[config.mk]
export PLATFORM = asap7
export DESIGN_NAME = coin_dispenser_rtl
export DESIGN_NICKNAME = d
export VERILOG_FILES = /design/src/rtl/coin_dispenser_rtl.sv
export SDC_FILE = /design/constraint.sdc
export NUM_CORES = 1
export LEC_CHECK = 0
export BUFFER_PORTS_ARGS = -buffer_cell BUFx4_ASAP7_75t_R
export CORE_ASPECT_RATIO = 1.1
export CORE_MARGIN = 1.2
export CORE_UTILIZATION = 50
export CORNER = TC
export DETAILED_ROUTE_END_ITERATION = 10
export PLACE_DENSITY = 0.78
export SYNTH_ARGS = -nofsm -noshare
export SYNTH_HDL_FRONTEND = slang
export SYNTH_SLANG_ARGS = --single-unit
export TNS_END_PERCENT = 30
[constraint.sdc]
# times in ps, capacitances in fF
create_clock -name clk -period 550 [get_ports clk]
set_input_delay 137.5 -clock clk [delete_from_list [all_inputs] [get_ports clk]]
set_output_delay 137.5 -clock clk [all_outputs]
set_load 5 [all_outputs]
[src/rtl/coin_dispenser_rtl.sv]
// rtl/coin_dispenser_rtl.sv - greedy change dispenser emitting one coin per accepted handshake
//
// Purpose:
//   Accepts a change amount (unsigned cents) and pays it out as a stream of
//   coins, largest denomination first. One coin per cycle when the chute is
//   ready; the current coin holds while the chute stalls.
//
// Configuration macro:
//   COIN_DISPENSER_HALF_EN - when defined, the 50-cent coin joins the greedy
//                            order (50, 25, 10, 5, 1); otherwise 25, 10, 5, 1.
//
// Ports:
//   clk       in   1  clock, rising edge
//   rst_n     in   1  asynchronous active-low reset
//   req_data  in   8  amount to pay out (0..255 cents)
//   req_en    in   1  request valid (accepted when req_en && req_rdy)
//   req_rdy   out  1  block idle and able to take a request
//   cdata     out  8  denomination of the offered coin, 0 when no coin
//   c_en      out  1  coin valid (taken when c_en && c_rdy)
//   c_rdy     in   1  coin chute ready
//   busy      out  1  payout in progress
//   done      out  1  single-cycle pulse when a payout completes

module coin_dispenser_rtl (
  input  logic       clk,
  input  logic       rst_n,
  input  logic [7:0] req_data,
  input  logic       req_en,
  output logic       req_rdy,
  output logic [7:0] cdata,
  output logic       c_en,
  input  logic       c_rdy,
  output logic       busy,
  output logic       done
);

`ifdef COIN_DISPENSER_HALF_EN
  localparam logic HALF_EN = 1'b1;
`else
  localparam logic HALF_EN = 1'b0;
`endif

  typedef enum logic [1:0] {
    ST_IDLE     = 2'd0,
    ST_DISPENSE = 2'd1,
    ST_DONE     = 2'd2
  } state_e;

  state_e     state_q, state_d;
  logic [7:0] remaining_q, remaining_d;
  logic [7:0] coin_w;
  logic [7:0] rem_after_w;

  // Largest enabled denomination not exceeding the amount. Later tests win,
  // so the checks run smallest to largest.
  function automatic logic [7:0] pick_coin(input logic [7:0] amt);
    logic [7:0] coin;
    coin = 8'd0;
    if (amt >= 8'd1)  coin = 8'd1;
    if (amt >= 8'd5)  coin = 8'd5;
    if (amt >= 8'd10) coin = 8'd10;
    if (amt >= 8'd25) coin = 8'd25;
    if (HALF_EN && (amt >= 8'd50)) coin = 8'd50;
    return coin;
  endfunction

  // The coin is decoded from the remaining register, so it is stable for as
  // long as the chute stalls and never depends on any input this cycle.
  assign coin_w      = pick_coin(remaining_q);
  // Cannot underflow: pick_coin never returns more than its argument.
  assign rem_after_w = remaining_q - coin_w;

  always_ff @(posedge clk or negedge rst_n) begin
    if (!rst_n) begin
      state_q     <= ST_IDLE;
      remaining_q <= 8'd0;
    end else begin
      state_q     <= state_d;
      remaining_q <= remaining_d;
    end
  end

  always_comb begin
    state_d     = state_q;
    remaining_d = remaining_q;
    case (state_q)
      ST_IDLE: begin
        if (req_en) begin
          remaining_d = req_data;
          state_d     = (req_data == 8'd0) ? ST_DONE : ST_DISPENSE;
        end
      end
      ST_DISPENSE: begin
        // Requests arriving here are dropped: req_rdy is low.
        if (c_rdy) begin
          remaining_d = rem_after_w;
          if (rem_after_w == 8'd0) begin
            state_d = ST_DONE;
          end
        end
      end
      ST_DONE: begin
        state_d = ST_IDLE;
      end
      default: begin
        state_d     = ST_IDLE;
        remaining_d = 8'd0;
      end
    endcase
  end

  // Outputs decoded from state and registers only.
  assign req_rdy = (state_q == ST_IDLE);
  assign c_en    = (state_q == ST_DISPENSE);
  assign busy    = (state_q == ST_DISPENSE);
  assign done    = (state_q == ST_DONE);
  assign cdata   = (state_q == ST_DISPENSE) ? coin_w : 8'd0;

endmodule

[asap7_excerpts/config.mk]
# From asap7/config.mk (excerpt)
# A value set with ?= is a default, which the design's own settings replace.
export DONT_USE_CELLS          = *x1p*_ASAP7* *xp*_ASAP7*
export DONT_USE_CELLS          += SDF* ICG*
export PLACE_DENSITY ?= 0.60
export MIN_ROUTING_LAYER       ?= M2
export MIN_CLK_ROUTING_LAYER   ?= M4
export MAX_ROUTING_LAYER       ?= M7
[asap7_excerpts/tech.lef]
# From asap7/lef/asap7_tech_1x_201209.lef (excerpt)
LAYER M1
  TYPE ROUTING ;
  DIRECTION VERTICAL ;
  PITCH 0.036 ;
  WIDTH 0.018 ;
END M1
LAYER M2
  TYPE ROUTING ;
  DIRECTION HORIZONTAL ;
  WIDTH 0.018 ;
  PITCH 0.045 0.036 ;
END M2
LAYER M3
  TYPE ROUTING ;
  DIRECTION VERTICAL ;
  PITCH 0.036 ;
  WIDTH 0.018 ;
END M3
LAYER M4
  TYPE ROUTING ;
  DIRECTION HORIZONTAL ;
  PITCH 0.048 ;
  WIDTH 0.024 ;
END M4
LAYER M5
  TYPE ROUTING ;
  DIRECTION VERTICAL ;
  PITCH 0.048 ;
  WIDTH 0.024 ;
END M5
LAYER M6
  TYPE ROUTING ;
  DIRECTION HORIZONTAL ;
  PITCH 0.064 ;
  WIDTH 0.032 ;
END M6
LAYER M7
  TYPE ROUTING ;
  DIRECTION VERTICAL ;
  PITCH 0.064 ;
  WIDTH 0.032 ;
  TYPE ROUTING ;
  DIRECTION VERTICAL ;
END M7
# From asap7/lef/asap7sc7p5t_28_R_1x_220121a.lef (excerpt)
SITE asap7sc7p5t
  CLASS CORE ;
  SIZE 0.054 BY 0.270 ;
END asap7sc7p5t
[asap7_excerpts/setRC.tcl]
# From asap7/setRC.tcl (excerpt)
# kohm/um and fF/um, for estimates until the routed wires are extracted.
set_layer_rc -layer M2 -resistance 4.62311E-02 -capacitance 1.84542E-01
set_layer_rc -layer M3 -resistance 3.63251E-02 -capacitance 1.53955E-01
set_layer_rc -layer M4 -resistance 2.03083E-02 -capacitance 1.89434E-01
set_layer_rc -layer M5 -resistance 1.93005E-02 -capacitance 1.71593E-01
set_layer_rc -layer M6 -resistance 1.18619E-02 -capacitance 1.76146E-01
set_layer_rc -layer M7 -resistance 1.25311E-02 -capacitance 1.47030E-01
set_wire_rc -signal -resistance 3.23151E-02 -capacitance 1.73323E-01
set_wire_rc -clock -resistance 5.13971E-02 -capacitance 1.44549E-01
[asap7_excerpts/cells.lib]
/* Parts of the Liberty data used for synthesis and timing (excerpt, values as in the source).
   Cells: for some kinds of gate, the type with the most total area after synthesis of run 1. Some
   cells of the worst setup path after layout of run 1 are included. Delay tables are given for some
   arcs of that path. Of an arc's conditions, only those that set its delay on the path are kept.
   All files have the units and conditions of the first. Everything else is left out. */
/* asap7/lib/NLDM/asap7sc7p5t_AO_RVT_TT_nldm_211120.lib.gz */
library (asap7sc7p5t_AO_RVT_TT_nldm_211120) {
  delay_model : table_lookup;
  capacitive_load_unit (1,ff);
  leakage_power_unit : "1pW";
  time_unit : "1ps";
  voltage_unit : "1V";
  input_threshold_pct_fall : 50;
  input_threshold_pct_rise : 50;
  nom_temperature : 25;
  nom_voltage : 0.7;
  output_threshold_pct_fall : 50;
  output_threshold_pct_rise : 50;
  slew_lower_threshold_pct_fall : 10;
  slew_lower_threshold_pct_rise : 10;
  slew_upper_threshold_pct_fall : 90;
  slew_upper_threshold_pct_rise : 90;
  operating_conditions (PVT_0P7V_25C) {
    process : 1;
    temperature : 25;
    voltage : 0.7;
  }
  cell (AO21x1_ASAP7_75t_R) {
    area : 0.08748;
    leakage_power () {
      value : 121.333;
    }
    pin (Y) {
      direction : output;
      function : "(A1 * A2) + (B)";
    }
    pin (A1) {
      direction : input;
      capacitance : 0.556025;
    }
    pin (A2) {
      direction : input;
      capacitance : 0.57002;
    }
    pin (B) {
      direction : input;
      capacitance : 0.570737;
    }
  }
}
/* asap7/lib/NLDM/asap7sc7p5t_INVBUF_RVT_TT_nldm_220122.lib.gz */
library (asap7sc7p5t_INVBUF_RVT_TT_nldm_211120) {
  lu_table_template (delay_template_7x7_x1) {
    variable_1 : input_net_transition;
    variable_2 : total_output_net_capacitance;
  }
  cell (INVx1_ASAP7_75t_R) {
    area : 0.04374;
    pin (Y) {
      direction : output;
      function : "!A";
      timing () {
        related_pin : "A";
        timing_sense : negative_unate;
        timing_type : combinational;
        cell_fall (delay_template_7x7_x1) {
          index_1 ("5, 10, 20, 40, 80, 160, 320");
          index_2 ("0.72, 1.44, 2.88, 5.76, 11.52, 23.04, 46.08");
          values ( \
            "6.00518, 8.39622, 13.0781, 22.4237, 41.1426, 78.379, 153.031", \
            "7.71302, 10.1596, 14.8368, 24.1492, 42.761, 80.0613, 154.617", \
            "10.1061, 13.3743, 18.4017, 27.697, 46.399, 83.5346, 158.105", \
            "13.269, 17.8226, 24.5832, 35.049, 53.655, 90.7296, 165.181", \
            "17.3575, 23.7179, 33.1966, 47.1425, 68.0362, 105.158, 179.514", \
            "22.5185, 31.2389, 44.3655, 63.7283, 92.1292, 134.491, 208.906", \
            "28.6074, 40.4989, 58.5851, 85.3283, 124.678, 182.428, 267.697" \
          );
        }
      }
    }
    pin (A) {
      direction : input;
      capacitance : 0.619928;
    }
  }
}
/* asap7/lib/NLDM/asap7sc7p5t_OA_RVT_TT_nldm_211120.lib.gz */
library (asap7sc7p5t_OA_RVT_TT_nldm_211120) {
  lu_table_template (delay_template_7x7_x1) {
    variable_1 : input_net_transition;
    variable_2 : total_output_net_capacitance;
  }
  cell (OA211x2_ASAP7_75t_R) {
    area : 0.11664;
    pin (Y) {
      direction : output;
      function : "(A1 * B * C) + (A2 * B * C)";
      timing () {
        related_pin : "C";
        timing_sense : positive_unate;
        timing_type : combinational;
        when : "(A1 * A2 * B)";
        cell_fall (delay_template_7x7_x1) {
          index_1 ("5, 10, 20, 40, 80, 160, 320");
          index_2 ("1.44, 2.88, 5.76, 11.52, 23.04, 46.08, 92.16");
          values ( \
            "37.0058, 41.0607, 47.5157, 58.1901, 77.7215, 115.512, 190.652", \
            "38.6479, 42.7264, 49.1665, 59.8445, 79.4002, 117.215, 192.336", \
            "42.104, 46.1781, 52.5883, 63.3702, 82.926, 120.724, 195.861", \
            "49.774, 53.8421, 60.2916, 71.0875, 90.6308, 128.458, 203.58", \
            "64.0913, 68.2256, 74.6866, 85.4773, 104.973, 142.811, 217.838", \
            "86.499, 91.0953, 98.195, 109.334, 129.061, 166.855, 241.953", \
            "118.42, 123.889, 131.769, 143.737, 163.894, 201.632, 276.585" \
          );
        }
      }
    }
    pin (A1) {
      direction : input;
      capacitance : 0.488092;
    }
    pin (A2) {
      direction : input;
      capacitance : 0.516908;
    }
    pin (B) {
      direction : input;
      capacitance : 0.393812;
    }
    pin (C) {
      direction : input;
      capacitance : 0.404454;
    }
  }
  cell (OA21x2_ASAP7_75t_R) {
    area : 0.10206;
    leakage_power () {
      value : 177.822;
    }
    pin (Y) {
      direction : output;
      function : "(A1 * B) + (A2 * B)";
    }
    pin (A1) {
      direction : input;
      capacitance : 0.554684;
    }
    pin (A2) {
      direction : input;
      capacitance : 0.584891;
    }
    pin (B) {
      direction : input;
      capacitance : 0.572654;
    }
  }
}
/* asap7/lib/NLDM/asap7sc7p5t_SEQ_RVT_TT_nldm_220123.lib */
library (asap7sc7p5t_SEQ_RVT_TT_nldm_220123) {
  lu_table_template (delay_template_7x7) {
    variable_1 : input_net_transition;
    variable_2 : total_output_net_capacitance;
  }
  cell (DFFASRHQNx1_ASAP7_75t_R) {
    area : 0.37908;
    leakage_power () {
      value : 288.555;
    }
    pin (QN) {
      direction : output;
      function : "IQN";
      timing () {
        related_pin : "CLK";
        timing_sense : non_unate;
        timing_type : rising_edge;
        cell_rise (delay_template_7x7) {
          index_1 ("5, 10, 20, 40, 80, 160, 320");
          index_2 ("0.72, 1.44, 2.88, 5.76, 11.52, 23.04, 46.08");
          values ( \
            "51.286, 56.4726, 65.0016, 79.1087, 103.387, 149.391, 240.437", \
            "53.0107, 58.1956, 66.7304, 80.8384, 105.117, 151.12, 242.151", \
            "56.3661, 61.5683, 70.0939, 84.197, 108.496, 154.343, 245.679", \
            "61.9452, 67.1315, 75.668, 89.7751, 114.05, 160.054, 251.087", \
            "69.8395, 75.034, 83.5705, 97.6775, 121.97, 167.944, 259.157", \
            "80.5917, 85.7686, 94.3048, 108.414, 132.658, 178.637, 269.669", \
            "94.6007, 99.7828, 108.309, 122.414, 146.703, 192.672, 283.54" \
          );
        }
      }
    }
    pin (CLK) {
      direction : input;
      capacitance : 0.462899;
    }
    pin (D) {
      direction : input;
      capacitance : 0.561679;
    }
    pin (RESETN) {
      direction : input;
      capacitance : 0.73979;
    }
    pin (SETN) {
      direction : input;
      capacitance : 1.07945;
    }
    ff (IQN,IQNN) {
      clear : "!SETN";
      clocked_on : "CLK";
      next_state : "!D";
      preset : "!RESETN";
    }
  }
}
/* asap7/lib/NLDM/asap7sc7p5t_SIMPLE_RVT_TT_nldm_211120.lib.gz */
library (asap7sc7p5t_SIMPLE_RVT_TT_nldm_211120) {
  cell (NOR2x1_ASAP7_75t_R) {
    area : 0.08748;
    leakage_power () {
      value : 82.0628;
    }
    pin (Y) {
      direction : output;
      function : "(!A * !B)";
    }
    pin (A) {
      direction : input;
      capacitance : 1.00136;
    }
    pin (B) {
      direction : input;
      capacitance : 1.01718;
    }
  }
}
### Use of the excerpt's cells after synthesis of run 1

Cells by type:

| cell type | number | area of all instances (um^2) |
|---|---|---|
| DFFASRHQNx1 | 10 | 3.791 |
| OA21x2 | 13 | 1.327 |
| AO21x1 | 10 | 0.875 |
| NOR2x1 | 7 | 0.612 |
| INVx1 | 12 | 0.525 |
| OA211x2 | 3 | 0.350 |
| other types (32) | 62 | 7.625 |
| total | 117 | 15.105 |

### Cell delays on the worst setup path of the routed design of run 1

Loads are pin plus wire capacitance. Wire resistance can move a delay away from a plain table lookup.

| launch | value |
|---|---|
| path type | register to output |
| launch clock arrival | 39.8 ps |

Arcs:

| cell type | arc | edges | wire delay to the input (ps) | slew at the input (ps) | output load (fF) | arc delay (ps) |
|---|---|---|---|---|---|---|
| DFFASRHQNx1 | CLK to QN | rise to rise | 0.0 | 20.0 | 3.12 | 71.1 |
| INVx1 | A to Y | rise to fall | 0.3 | 42.0 | 2.35 | 22.4 |
| NAND2x1 | B to Y | fall to rise | 0.2 | 26.0 | 7.53 | 42.4 |
| INVx1 | A to Y | rise to fall | 2.0 | 77.7 | 9.42 | 58.1 |
| OA211x2 | C to Y | fall to fall | 1.8 | 82.3 | 0.68 | 62.5 |
| BUFx4 | A to Y | fall to fall | 0.1 | 14.3 | 5.16 | 32.0 |

| at the end point | value |
|---|---|
| data arrival time | 333.4 ps |
| required time | 412.5 ps |
| path slack | 79.1 ps |

==> impl_metrics.sql, run 1 <==
INSERT INTO impl_metrics (metric_group, metric, value, unit) VALUES
('worst_setup_path', 'worst_r2r_path_depth', '10', ''),
('worst_setup_path', 'cp_cell_sequence', 'INVx1 > NAND2x1 > INVx1 > OA211x2 > BUFx4', ''),
('final_layout', 'n_antenna_cell', '0', ''),
('worst_setup_path', 'critical_path_peak_fanout', '13', ''),
('worst_setup_path', 'worst-setup-path-type', 'reg -> out', ''),
('timing', 'tns', '0', 'ps'),
('flow_run', 'max-cap-violations', '0', ''),
('global_routing', 'grt_max_degree', '14', ''),
('yosys', 'synthXorXnorAreaFrac', '4.34', '%'),
('yosys', 'synth_simple_gate_area_share', '22.8', '%'),
('worst_setup_path', 'rr_startpoint', 'remaining_q[3]', ''),
('power', 'power-per-cell-area', '12300', 'nW/um^2'),
('timing', 'timing.final.ws_setup', '79.1', 'ps'),
('yosys', 'ys_seq_area_share', '25.1', '%'),
('worst_setup_path', 'path_common_cell', 'INVx1_ASAP7_75t_R', ''),
('worst_setup_path', 'crit_path_end_kind', 'primary output', ''),
('yosys', 'avgSynthCellArea', '0.129', 'um^2'),
('power', 'ir_worst_vdd', '5.92', 'mV'),
('status', 'outcome', 'completed', ''),
('die', 'num_io_pins', '24', ''),
('yosys', 'synthDominantAreaCellType', 'DFFASRHQNx1_ASAP7_75t_R', ''),
('final_layout', 'final-instance-count-excl-fill', '182', ''),
('placement', 'port-buffer-count', '20', ''),
('clock_tree', 'cts_sinks', '10', ''),
('final_layout', 'num-fill-cells', '173', ''),
('die', 'core_region_area', '28.0', 'um^2'),
('yosys', 'syn-cell-area', '15.1', 'um^2'),
('yosys', 'yosys-top-cells-count', 'OA21x2_ASAP7_75t_R (13), INVx1_ASAP7_75t_R (12), AO21x1_ASAP7_75t_R (10), DFFASRHQNx1_ASAP7_75t_R (10), NOR2x1_ASAP7_75t_R (7)', ''),
('die', 'die_height', '8.16', 'um'),
('global_routing', 'grt_pass1_wl', '519', 'um'),
('worst_setup_path', 'timing.critical_path.required', '413', 'ps'),
('clock_tree', 'cts_tree', 'built', ''),
('timing', 'max_slew.worst_pin.slew', '95.7', 'ps'),
('clock_tree', 'cts_hold_repair.buffers', '0', ''),
('power', 'p_leak', '13.8', 'nW'),
('clock_tree', 'clkTransAtPathRegs', '21', 'ps'),
('yosys', 'ys_top_cells_by_area', 'DFFASRHQNx1_ASAP7_75t_R (25%), OA21x2_ASAP7_75t_R (8.8%), AO21x1_ASAP7_75t_R (5.8%)', ''),
('worst_setup_path', 'crit_slowest_cell', 'DFFASRHQNx1_ASAP7_75t_R', ''),
('clock_tree', 'clock_tree.buffer_depth', '2', ''),
('final_layout', 'seq_area', '3.79', 'um^2'),
('final_layout', 'multiInputGateArea', '9.71', 'um^2'),
('routing', 'avgRoutedWirePerCell', '1.79', 'um'),
('global_routing', 'globalRouteOverflowTotal', '0', ''),
('routing', 'avgViaCountPerCell', '6.75', ''),
('placement', 'place.detailed.hpwl', '263', 'um'),
('yosys', 'synth_comb_area_leader', 'compound AO/OA/AOI/OAI gates', ''),
('clock_tree', 'root_buffer', 'BUFx2_ASAP7_75t_R', ''),
('yosys', 'synth_compound_area_share', '35.8', '%'),
('worst_setup_path', 'worst-path-stages', '5', ''),
('clock_tree', 'h_tree_levels', '1', ''),
('placement', 'dp_worst_setup_slack', '124', 'ps'),
('final_layout', 'finalCoreUtilization', '65.0', '%'),
('die', 'die-area', '62.4', 'um^2'),
('timing', 'layout_min_cycle_time', '471', 'ps'),
('worst_setup_path', 'r2r-end', 'remaining_q[4]', ''),
('worst_setup_path', 'critPathCapture', 'cdata[0]', ''),
('worst_setup_path', 'cp_arrival', '333', 'ps'),
('clock_tree', 'clk_latency', '41', 'ps'),
('clock_tree', 'postCtsSetupRepairBufs', '0', ''),
('die', 'placement_rows', '20', ''),
('routing', 'antenna_left', '0', ''),
('yosys', 'syn_inst', '117', ''),
('timing', 'rsz_0062_raised_after_global_routing', 'false', ''),
('clock_tree', 'cts-buffers-inserted', '3', ''),
('timing', 'remaining_max_slew_budget_at_the_tightest_pin', '70.1', '%'),
('worst_setup_path', 'critical_path.startpoint_type', 'flip-flop', ''),
('yosys', 'yosysUniqueCellTypes', '38', ''),
('min_path', 'whs_path_depth', '1', ''),
('yosys', 'count_leader_synth', 'OA21x2_ASAP7_75t_R', ''),
('final_layout', 'relative_area_change_from_synthesis_to_final_layout', '20.5', '%'),
('timing', 'setup_skew', '2.88', 'ps');
[per-layer routing]
| metal | routed length [um] | vias to the layer above | GRT usage (%) |
|---|---|---|---|
| M7 | 0 | - | 0 |
| M6 | 0 | 0 | 0 |
| M5 | 14 | 0 | 2.47 |
| M4 | 36 | 20 | 1.98 |
| M3 | 165 | 101 | 13.6 |
| M2 | 108 | 661 | 13.7 |
| M1 | - | 446 | - |
[report_power, final]
part,leakage [nW],internal (W),switching [W]
Combinational,11.6,0.0000740,0.0000752
Clock,0.443,0.0000116,0.00000791
Sequential,1.80,0.0000345,0.0000202
[cells in the final DEF, fill, tap and decap left out, drive strengths merged]
cell type  instances
AND2               4
AND3               2
AND4               1
AND5               1
AO21              10
AO211              1
AO22               3
AO221              3
AO31               1
AO32               1
AOI21              5
AOI211             2
AOI22              1
BUF               24
DFFASRHQN         10
FA                 1
INV               12
NAND2              5
NAND3              2
NOR2               7
NOR3               1
OA21              13
OA211              3
OA31               1
OAI22              1
OR2                3
OR3                4
OR4                2
OR5                1
TIEHI             10
TIELO              3
XNOR2              1
XOR2               3
[kinds of logic after synthesis]
logic type | Yosys count
buffers and inverters | 22
DFF | 10
xor gates and xnor gates | 4
and+or+nand+nor | 33
adders and majority gates | 1
other | 2
AOI/OAI and AO/OA | 45
[flip-flops by register name, indices dropped and copies added (netlist names)]
name         count
state_q          2
remaining_q      8
[worst reg2reg max path: stages (launching register included)]
cell	delay, ps
DFFASRHQNx1_ASAP7_75t_R	90
AO31x2_ASAP7_75t_R	49
NOR2x1_ASAP7_75t_R	17
OR2x6_ASAP7_75t_R	35
OA211x2_ASAP7_75t_R	43
FAx1_ASAP7_75t_R	36
OA21x2_ASAP7_75t_R	34
AOI21x1_ASAP7_75t_R	10
XOR2x2_ASAP7_75t_R	41
AO221x1_ASAP7_75t_R	28
OA21x2_ASAP7_75t_R	22
[worst min path at each step]
stage,startpoint,slack (ps),to
floorplan,remaining_q[5],71,remaining_q[5]
global placement,remaining_q[5],74,remaining_q[5]
detailed placement,remaining_q[5],75,remaining_q[5]
CTS,remaining_q[5],74,remaining_q[5]
global route,remaining_q[5],77,remaining_q[5]
finish,remaining_q[5],74,remaining_q[5]
[per-stage QoR]
step	cell area [um^2]	power, W
after floorplan	15.6	0.000192
after global placement	17.8	0.000202
after detailed placement	17.8	0.000204
after CTS	18.2	0.000223
after global routing	18.2	0.000232
final	18.2	0.000223
[area by class of cell]
type	instances	share of cell area [%]
Multi-Input combinational cell	83	53.4
Sequential cell	10	20.8
Timing Repair Buffer	20	11.2
Tap cell	40	6.41
Tie cell	13	3.13
Inverter	12	2.88
Clock buffer	4	2.16
(Power assumes the default switching activity.)
==> run 2: changes to the inputs <==
--- a/config.mk
+++ b/config.mk
@@ -11,6 +11,7 @@
 export CORE_UTILIZATION = 50
 export CORNER = TC
 export DETAILED_ROUTE_END_ITERATION = 10
+export MAX_ROUTING_LAYER = M5
 export PLACE_DENSITY = 0.78
 export SYNTH_ARGS = -nofsm -noshare
 export SYNTH_HDL_FRONTEND = slang
==> impl_metrics.sql, run 2 (synthesis results as in run 1) <==
INSERT INTO impl_metrics (metric_group, metric, value, unit) VALUES
('worst_setup_path', 'setup.worst_path.start', 'state_q[0]', ''),
('die', 'die_height', '8.16', 'um'),
('clock_tree', 'cts_hold_repair.buffers', '0', ''),
('routing', 'avgRoutedWirePerCell', '1.76', 'um'),
('final_layout', 'finalNetCount', '156', ''),
('final_layout', 'largest-register', 'remaining_q', ''),
('clock_tree', 'root_buffer', 'BUFx2_ASAP7_75t_R', ''),
('flow_run', 'max-cap-violations', '0', ''),
('global_routing', 'globalRouteOverflowTotal', '0', ''),
('clock_tree', 'post_cts.resized_instances', '0', ''),
('worst_setup_path', 'critical_path_buf_inv_count', '3', ''),
('timing', 'layout_min_cycle_time', '472', 'ps'),
('worst_setup_path', 'cpLargestDelayFamily', 'buffers and inverters', ''),
('clock_tree', 'clkTransAtPathRegs', '19', 'ps'),
('timing', 'final-max-slew-violation-count', '0', ''),
('worst_setup_path', 'critical_path.startpoint_type', 'flip-flop', ''),
('timing', 'remaining_max_slew_budget_at_the_tightest_pin', '70.3', '%'),
('die', 'num_io_pins', '24', ''),
('routing', 'routed-via-count', '1178', ''),
('power', 'p_leak', '13.6', 'nW'),
('worst_setup_path', 'path_common_cell', 'INVx1_ASAP7_75t_R', ''),
('final_layout', 'n_antenna_cell', '0', ''),
('placement', 'dp_worst_setup_slack', '128', 'ps'),
('min_path', 'hp-start', 'remaining_q[5]', ''),
('timing', 'timing.final.ws_setup', '78.1', 'ps'),
('final_layout', 'mostFrequentLayoutCell', 'BUFx4_ASAP7_75t_R', ''),
('die', 'placement_rows', '20', ''),
('die', 'initial_core_util', '54.0', '%'),
('global_routing', 'grt_pass1_vias', '1084', ''),
('power', 'ir_worst_vdd', '6.35', 'mV'),
('global_routing', 'grt_pass1_wl', '524', 'um'),
('worst_setup_path', 'crit_path_end_kind', 'primary output', ''),
('status', 'outcome', 'completed', ''),
('worst_setup_path', 'critical_path_peak_fanout', '13', ''),
('final_layout', 'final_layout_size_suffix_gt1_share', '38.3', '%'),
('worst_setup_path', 'timing.critical_path.required', '413', 'ps'),
('worst_setup_path', 'cp_cell_sequence', 'INVx1 > NAND2x1 > INVx1 > OA211x2 > BUFx4', ''),
('min_path', 'worst_hold_class', 'reg -> reg', ''),
('die', 'die_w', '7.64', 'um'),
('timing', 'fmax', '2.12', 'GHz'),
('clock_tree', 'cts-buffers-inserted', '3', ''),
('final_layout', 'largest_register_ff_count', '8', ''),
('routing', 'drc', '0', ''),
('worst_setup_path', 'crit_slowest_cell', 'DFFASRHQNx1_ASAP7_75t_R', ''),
('worst_setup_path', 'worst-setup-path-type', 'reg -> out', ''),
('clock_tree', 'clk_latency', '40', 'ps'),
('final_layout', 'layout_top_registers', 'remaining_q: 8 flops, state_q: 2 flops', ''),
('final_layout', 'finalCoreUtilization', '64.4', '%'),
('clock_tree', 'postCtsSetupRepairBufs', '0', ''),
('die', 'die-area', '62.4', 'um^2'),
('final_layout', 'relative_area_change_from_synthesis_to_final_layout', '19.3', '%'),
('final_layout', 'commonest_cells_after_routing_fill_and_taps_aside', 'BUFx4_ASAP7_75t_R (20), OA21x2_ASAP7_75t_R (13), INVx1_ASAP7_75t_R (12)', ''),
('worst_setup_path', 'cp_arrival', '334', 'ps'),
('placement', 'place_inst', '178', ''),
('routing', 'initialDrtViolationCount', '26', ''),
('global_routing', 'grt_max_degree', '14', ''),
('clock_tree', 'cts_tree', 'built', ''),
('final_layout', 'final-instance-count-excl-fill', '181', ''),
('placement', 'port-buffer-count', '20', ''),
('timing', 'setup_viol', '0', ''),
('clock_tree', 'cts_sinks', '10', ''),
('worst_setup_path', 'slowest_delay', '71', 'ps'),
('routing', 'postRouteWirelength', '319', 'um'),
('clock_tree', 'clock_tree.buffer_depth', '2', ''),
('timing', 'finalHoldViolations', '0', ''),
('routing', 'antenna_left', '0', ''),
('placement', 'globalplace.congestion', '0.573', ''),
('timing', 'rsz_0062_raised_after_global_routing', 'false', ''),
('clock_tree', 'h_tree_levels', '1', ''),
('routing', 'avgViaCountPerCell', '6.51', ''),
('routing', 'first_pass_iters', '4', ''),
('global_routing', 'grt_use_total', '8.50', '%'),
('timing', 'setup_skew', '2.25', 'ps'),
('timing', 'tcrit_tclk_final', '85.8', '%'),
('die', 'core_region_area', '28.0', 'um^2'),
('timing', 'tns', '0', 'ps'),
('worst_setup_path', 'rr_startpoint', 'remaining_q[3]', ''),
('placement', 'place.detailed.hpwl', '251', 'um'),
('power', 'power-per-cell-area', '12000', 'nW/um^2'),
('timing', 'max_slew.worst_pin.slew', '95.0', 'ps');
run 2: cell types whose count changed in the layout (fill, tap and decap cells not counted):
| cell | change |
|---|---|
| BUFx8_ASAP7_75t_R | -1 |
run 2: cell type report:
cell class,count,area (um^2)
Fill cell,172,9.97
Multi-Input combinational cell,83,9.71
Sequential cell,10,3.79
Timing Repair Buffer,20,2.04
Tap cell,40,1.17
Tie cell,13,0.569
Inverter,12,0.525
Clock buffer,3,0.219
run 2: metal layers:
layer	vias to the layer above	GRT usage [%]	wire [um]	share of wire, %
M1	445	-	-	-
M2	633	14.9	118	37
M3	80	12.8	155	49
M4	20	1.59	30	9.4
M5	0	2.54	14	4.4
M6	0	-	0	0
M7	-	-	0	0
run 2: metrics by stage:
stage                     power [W]  hold WS [ps]  instance area (um^2)
after global routing       0.000225          79.0                  18.0
after CTS                  0.000215          75.3                  18.0
after floorplan            0.000192          70.9                  15.6
after detailed placement   0.000203          75.9                  17.8
final                      0.000216          74.8                  18.0
after global placement     0.000202          74.4                  17.8
run 2: where the power goes:
group          internal, W  switching (W)   total, W
logic            0.0000740      0.0000742   0.000148
clock network   0.00000562     0.00000709  0.0000127
registers        0.0000346      0.0000203  0.0000549
total             0.000114       0.000102   0.000216
run 2: final timing paths:
kind                             endpoint  slack [ps]  depth (start not counted)
min                        remaining_q[5]          75                          1
max                              cdata[0]          78                          5
max reg2reg                remaining_q[4]         133                         10
max in group asynchronous  remaining_q[5]         440                          1
min in group asynchronous  remaining_q[4]          96                          1
min reg2reg                remaining_q[5]          75                          1
==> run 3: changes to the inputs <==
--- a/config.mk
+++ b/config.mk
@@ -5,6 +5,7 @@
 export SDC_FILE = /design/constraint.sdc
 export NUM_CORES = 1
 export LEC_CHECK = 0
+export ABC_AREA = 1
 export BUFFER_PORTS_ARGS = -buffer_cell BUFx4_ASAP7_75t_R
 export CORE_ASPECT_RATIO = 1.1
 export CORE_MARGIN = 1.2
@@ -12,7 +13,7 @@
 export CORNER = TC
 export DETAILED_ROUTE_END_ITERATION = 10
 export MAX_ROUTING_LAYER = M5
-export PLACE_DENSITY = 0.78
+export PLACE_DENSITY = 0.77
 export SYNTH_ARGS = -nofsm -noshare
 export SYNTH_HDL_FRONTEND = slang
 export SYNTH_SLANG_ARGS = --single-unit
==> constraint.sdc (replaced) <==
# times in ps, capacitances in fF
create_clock -name clk -period 598 [get_ports clk]
set_input_delay 149.5 -clock clk [delete_from_list [all_inputs] [get_ports clk]]
set_output_delay 149.5 -clock clk [all_outputs]
set_load 5 [all_outputs]
==> impl_metrics.sql, run 3 <==
INSERT INTO impl_metrics (metric_group, metric, value, unit) VALUES
('clock_tree', 'postCtsSetupRepairBufs', '0', ''),
('worst_setup_path', 'crit_slowest_cell', 'DFFASRHQNx1_ASAP7_75t_R', ''),
('flow_run', 'max-cap-violations', '0', ''),
('yosys', 'asyncSetResetFlopFracSynth', '100', '%'),
('worst_setup_path', 'worst_r2r_path_depth', '14', ''),
('timing', 'worst_hold_slack', '69.5', 'ps'),
('min_path', 'worst_hold_class', 'reg -> reg', ''),
('worst_setup_path', 'worst-setup-path-type', 'reg -> out', ''),
('yosys', 'syn_inst', '144', ''),
('final_layout', 'final_layout_size_suffix_gt1_share', '27.8', '%'),
('yosys', 'synth_fa_ha_area_share', '1.18', '%'),
('die', 'die_w', '8.01', 'um'),
('yosys', 'synth_compound_area_share', '29.0', '%'),
('clock_tree', 'h_tree_levels', '1', ''),
('worst_setup_path', 'reg2reg_setup_slack', '149', 'ps'),
('final_layout', 'num-fill-cells', '192', ''),
('timing', 'finalHoldViolations', '0', ''),
('worst_setup_path', 'crit_path_end_kind', 'primary output', ''),
('worst_setup_path', 'rr_startpoint', 'remaining_q[1]', ''),
('timing', 'remaining_max_slew_budget_at_the_tightest_pin', '65.0', '%'),
('die', 'core_region_area', '33.0', 'um^2'),
('timing', 'setup_viol', '0', ''),
('final_layout', 'multiInputGateArea', '11.5', 'um^2'),
('final_layout', 'seq_area', '3.79', 'um^2'),
('die', 'die-area', '68.6', 'um^2'),
('clock_tree', 'cts_hold_repair.buffers', '0', ''),
('worst_setup_path', 'r2r-end', 'state_q[1]', ''),
('final_layout', 'largest_register_ff_count', '8', ''),
('yosys', 'yosys-top-cells-count', 'AOI21x1_ASAP7_75t_R (17), NOR2x1_ASAP7_75t_R (16), INVx1_ASAP7_75t_R (15)', ''),
('yosys', 'ys_top_cells_by_area', 'DFFASRHQNx1_ASAP7_75t_R (22%), AOI21x1_ASAP7_75t_R (11%), NOR2x1_ASAP7_75t_R (8.1%)', ''),
('global_routing', 'grt_max_degree', '12', ''),
('global_routing', 'grt_pass1_vias', '1302', ''),
('timing', 'timing.final.ws_setup', '122', 'ps'),
('timing', 'fmax', '2.10', 'GHz'),
('routing', 'avgViaCountPerCell', '6.09', ''),
('routing', 'routed-via-count', '1297', ''),
('yosys', 'yosys.area.top_type_share', '21.9', '%'),
('timing', 'tns', '0', 'ps'),
('placement', 'globalplace.congestion', '0.554', ''),
('power', 'final_power', '0.000284', 'W'),
('die', 'die_height', '8.57', 'um'),
('yosys', 'ys_seq_area_share', '21.9', '%'),
('yosys', 'count_leader_synth', 'AOI21x1_ASAP7_75t_R', ''),
('clock_tree', 'cts_tree', 'built', ''),
('routing', 'antenna_left', '0', ''),
('clock_tree', 'clkTransAtPathRegs', '19', 'ps'),
('yosys', 'yosysUniqueCellTypes', '32', ''),
('final_layout', 'n_antenna_cell', '0', ''),
('clock_tree', 'cts-buffers-inserted', '3', ''),
('clock_tree', 'clock_tree.buffer_depth', '2', ''),
('yosys', 'synth_comb_area_leader', 'simple AND/OR/NAND/NOR gates', ''),
('final_layout', 'finalNetCount', '184', ''),
('die', 'num_io_pins', '24', ''),
('timing', 'max_slew.worst_pin.slew', '112', 'ps'),
('worst_setup_path', 'critical_path_peak_fanout', '9', ''),
('worst_setup_path', 'critPathCapture', 'cdata[0]', ''),
('power', 'power-per-cell-area', '13900', 'nW/um^2'),
('clock_tree', 'clk_latency', '39', 'ps'),
('yosys', 'avgSynthCellArea', '0.120', 'um^2'),
('clock_tree', 'post_cts.resized_instances', '0', ''),
('timing', 'final-max-slew-violation-count', '0', ''),
('final_layout', 'mostFrequentLayoutCell', 'BUFx4_ASAP7_75t_R', ''),
('worst_setup_path', 'timing.critical_path.required', '449', 'ps'),
('yosys', 'ys.flop_type', 'DFFASRHQNx1_ASAP7_75t_R', ''),
('worst_setup_path', 'cp_cell_sequence', 'NAND2x1 > OAI21x1 > OAI21x1 > NOR2x2 > NOR2x2 > AND2x2 > BUFx4', ''),
('final_layout', 'relative_area_change_from_synthesis_to_final_layout', '18.2', '%'),
('timing', 'setup_skew', '2.37', 'ps'),
('routing', 'initialDrtViolationCount', '1', ''),
('placement', 'place.detailed.hpwl', '302', 'um'),
('timing', 'rsz_0062_raised_after_global_routing', 'false', ''),
('yosys', 'synthXorXnorAreaFrac', '0.927', '%'),
('final_layout', 'layout_top_registers', 'remaining_q: 8 flops, state_q: 2 flops', ''),
('die', 'placement_rows', '22', ''),
('clock_tree', 'cts_sinks', '10', ''),
('die', 'initial_core_util', '52.3', '%'),
('status', 'outcome', 'completed', ''),
('routing', 'postRouteWirelength', '345', 'um'),
('routing', 'avgRoutedWirePerCell', '1.62', 'um'),
('worst_setup_path', 'cp_arrival', '327', 'ps'),
('yosys', 'synthDominantAreaCellType', 'DFFASRHQNx1_ASAP7_75t_R', ''),
('routing', 'drc', '0', ''),
('yosys', 'synth.yosys.warnings', '1', ''),
('worst_setup_path', 'slowest_delay', '104', 'ps'),
('final_layout', 'commonest_cells_after_routing_fill_and_taps_aside', 'BUFx4_ASAP7_75t_R (20), AOI21x1_ASAP7_75t_R (17), NOR2x1_ASAP7_75t_R (16)', ''),
('power', 'p_leak', '15.0', 'nW'),
('timing', 'tcrit_tclk_final', '79.7', '%'),
('global_routing', 'globalRouteOverflowTotal', '0', ''),
('global_routing', 'grt_pass1_wl', '603', 'um'),
('routing', 'first_pass_iters', '3', ''),
('yosys', 'synth_simple_gate_area_share', '35.2', '%'),
('placement', 'dp_worst_setup_slack', '151', 'ps'),
('yosys', 'syn-cell-area', '17.3', 'um^2'),
('timing', 'layout_min_cycle_time', '476', 'ps'),
('worst_setup_path', 'setup.worst_path.start', 'remaining_q[1]', ''),
('placement', 'port-buffer-count', '20', ''),
('final_layout', 'largest-register', 'remaining_q', ''),
('power', 'ir_worst_vdd', '8.29', 'mV'),
('clock_tree', 'root_buffer', 'BUFx2_ASAP7_75t_R', ''),
('worst_setup_path', 'critical_path.startpoint_type', 'flip-flop', ''),
('global_routing', 'grt_use_total', '8.47', '%'),
('yosys', 'synth_seq_cells', '10', '');
==> run 3: changes by cell type after synthesis, moves of 4 or more <==
cell                 delta
NAND2x1_ASAP7_75t_R     +7
NOR2x1_ASAP7_75t_R      +9
AOI21x1_ASAP7_75t_R    +12
AND3x1_ASAP7_75t_R      +4
OAI21x1_ASAP7_75t_R     +8
OA21x2_ASAP7_75t_R      -8
==> run 3: power by group <==
part	switching (W)	internal (W)
registers	0.0000228	0.0000342
logic	0.000129	0.0000863
clock network	0.00000645	0.00000517
==> run 3: worst max-delay path, delay by kind of cell, from the launching register on <==
| family | cells | cell delay (ps) |
|---|---|---|
| and+or+nand+nor | 4 | 109 |
| DFF | 1 | 104 |
| AOI/OAI and AO/OA | 2 | 44 |
| buffers and inverters | 1 | 29 |
==> run 3: worst min-delay path by stage <==
stage | startpoint | endpoint | slack [ps] | cells after the start
after global routing | remaining_q[7] | remaining_q[7] | 70 | 1
after global placement | remaining_q[7] | remaining_q[7] | 69 | 1
after detailed placement | remaining_q[7] | remaining_q[7] | 70 | 1
after CTS | remaining_q[7] | remaining_q[7] | 70 | 1
after floorplan | remaining_q[4] | remaining_q[4] | 66 | 1
final | remaining_q[7] | remaining_q[7] | 70 | 1
==> run 3: per-stage QoR <==
step / std cells / utilization [%] / area (um^2)
final: 213 / 61.9 / 20.4
after global routing: 213 / 61.9 / 20.4
after CTS: 213 / 61.9 / 20.4
after detailed placement: 210 / 61.2 / 20.2
after global placement: 210 / 61.2 / 20.2
after floorplan: 155 / - / 17.8
==> run 3: cell families (layout without fill, tap and decap cells) <==
| kind of cell | count (synthesis) | in the layout |
|---|---|---|
| adder cells (fa/ha/maj) | 1 | 1 |
| XOR/XNOR | 1 | 1 |
| AND/OR/NAND/NOR | 56 | 56 |
| AO/OA/AOI/OAI | 45 | 45 |
| buffers and inverters | 29 | 43 |
| other | 2 | 13 |
| flip-flops | 10 | 10 |
==> run 3: layout make-up <==
class / instances / area share, %
tie: 13 / 2.78
inverter: 20 / 5.28
sequential: 10 / 18.5
tap: 44 / 6.28
multi-input combinational: 103 / 56.1
timing repair buffer: 20 / 9.99
clock buffer: 3 / 1.07
==> run 3: per-layer routing <==
metal,vias up,routed length [um],global-route usage (%)
M3,67,185,14.2
M2,712,126,13.6
M1,505,-,-
M7,-,0,-
M4,13,22,1.69
M5,0,10,1.83
M6,0,0,-
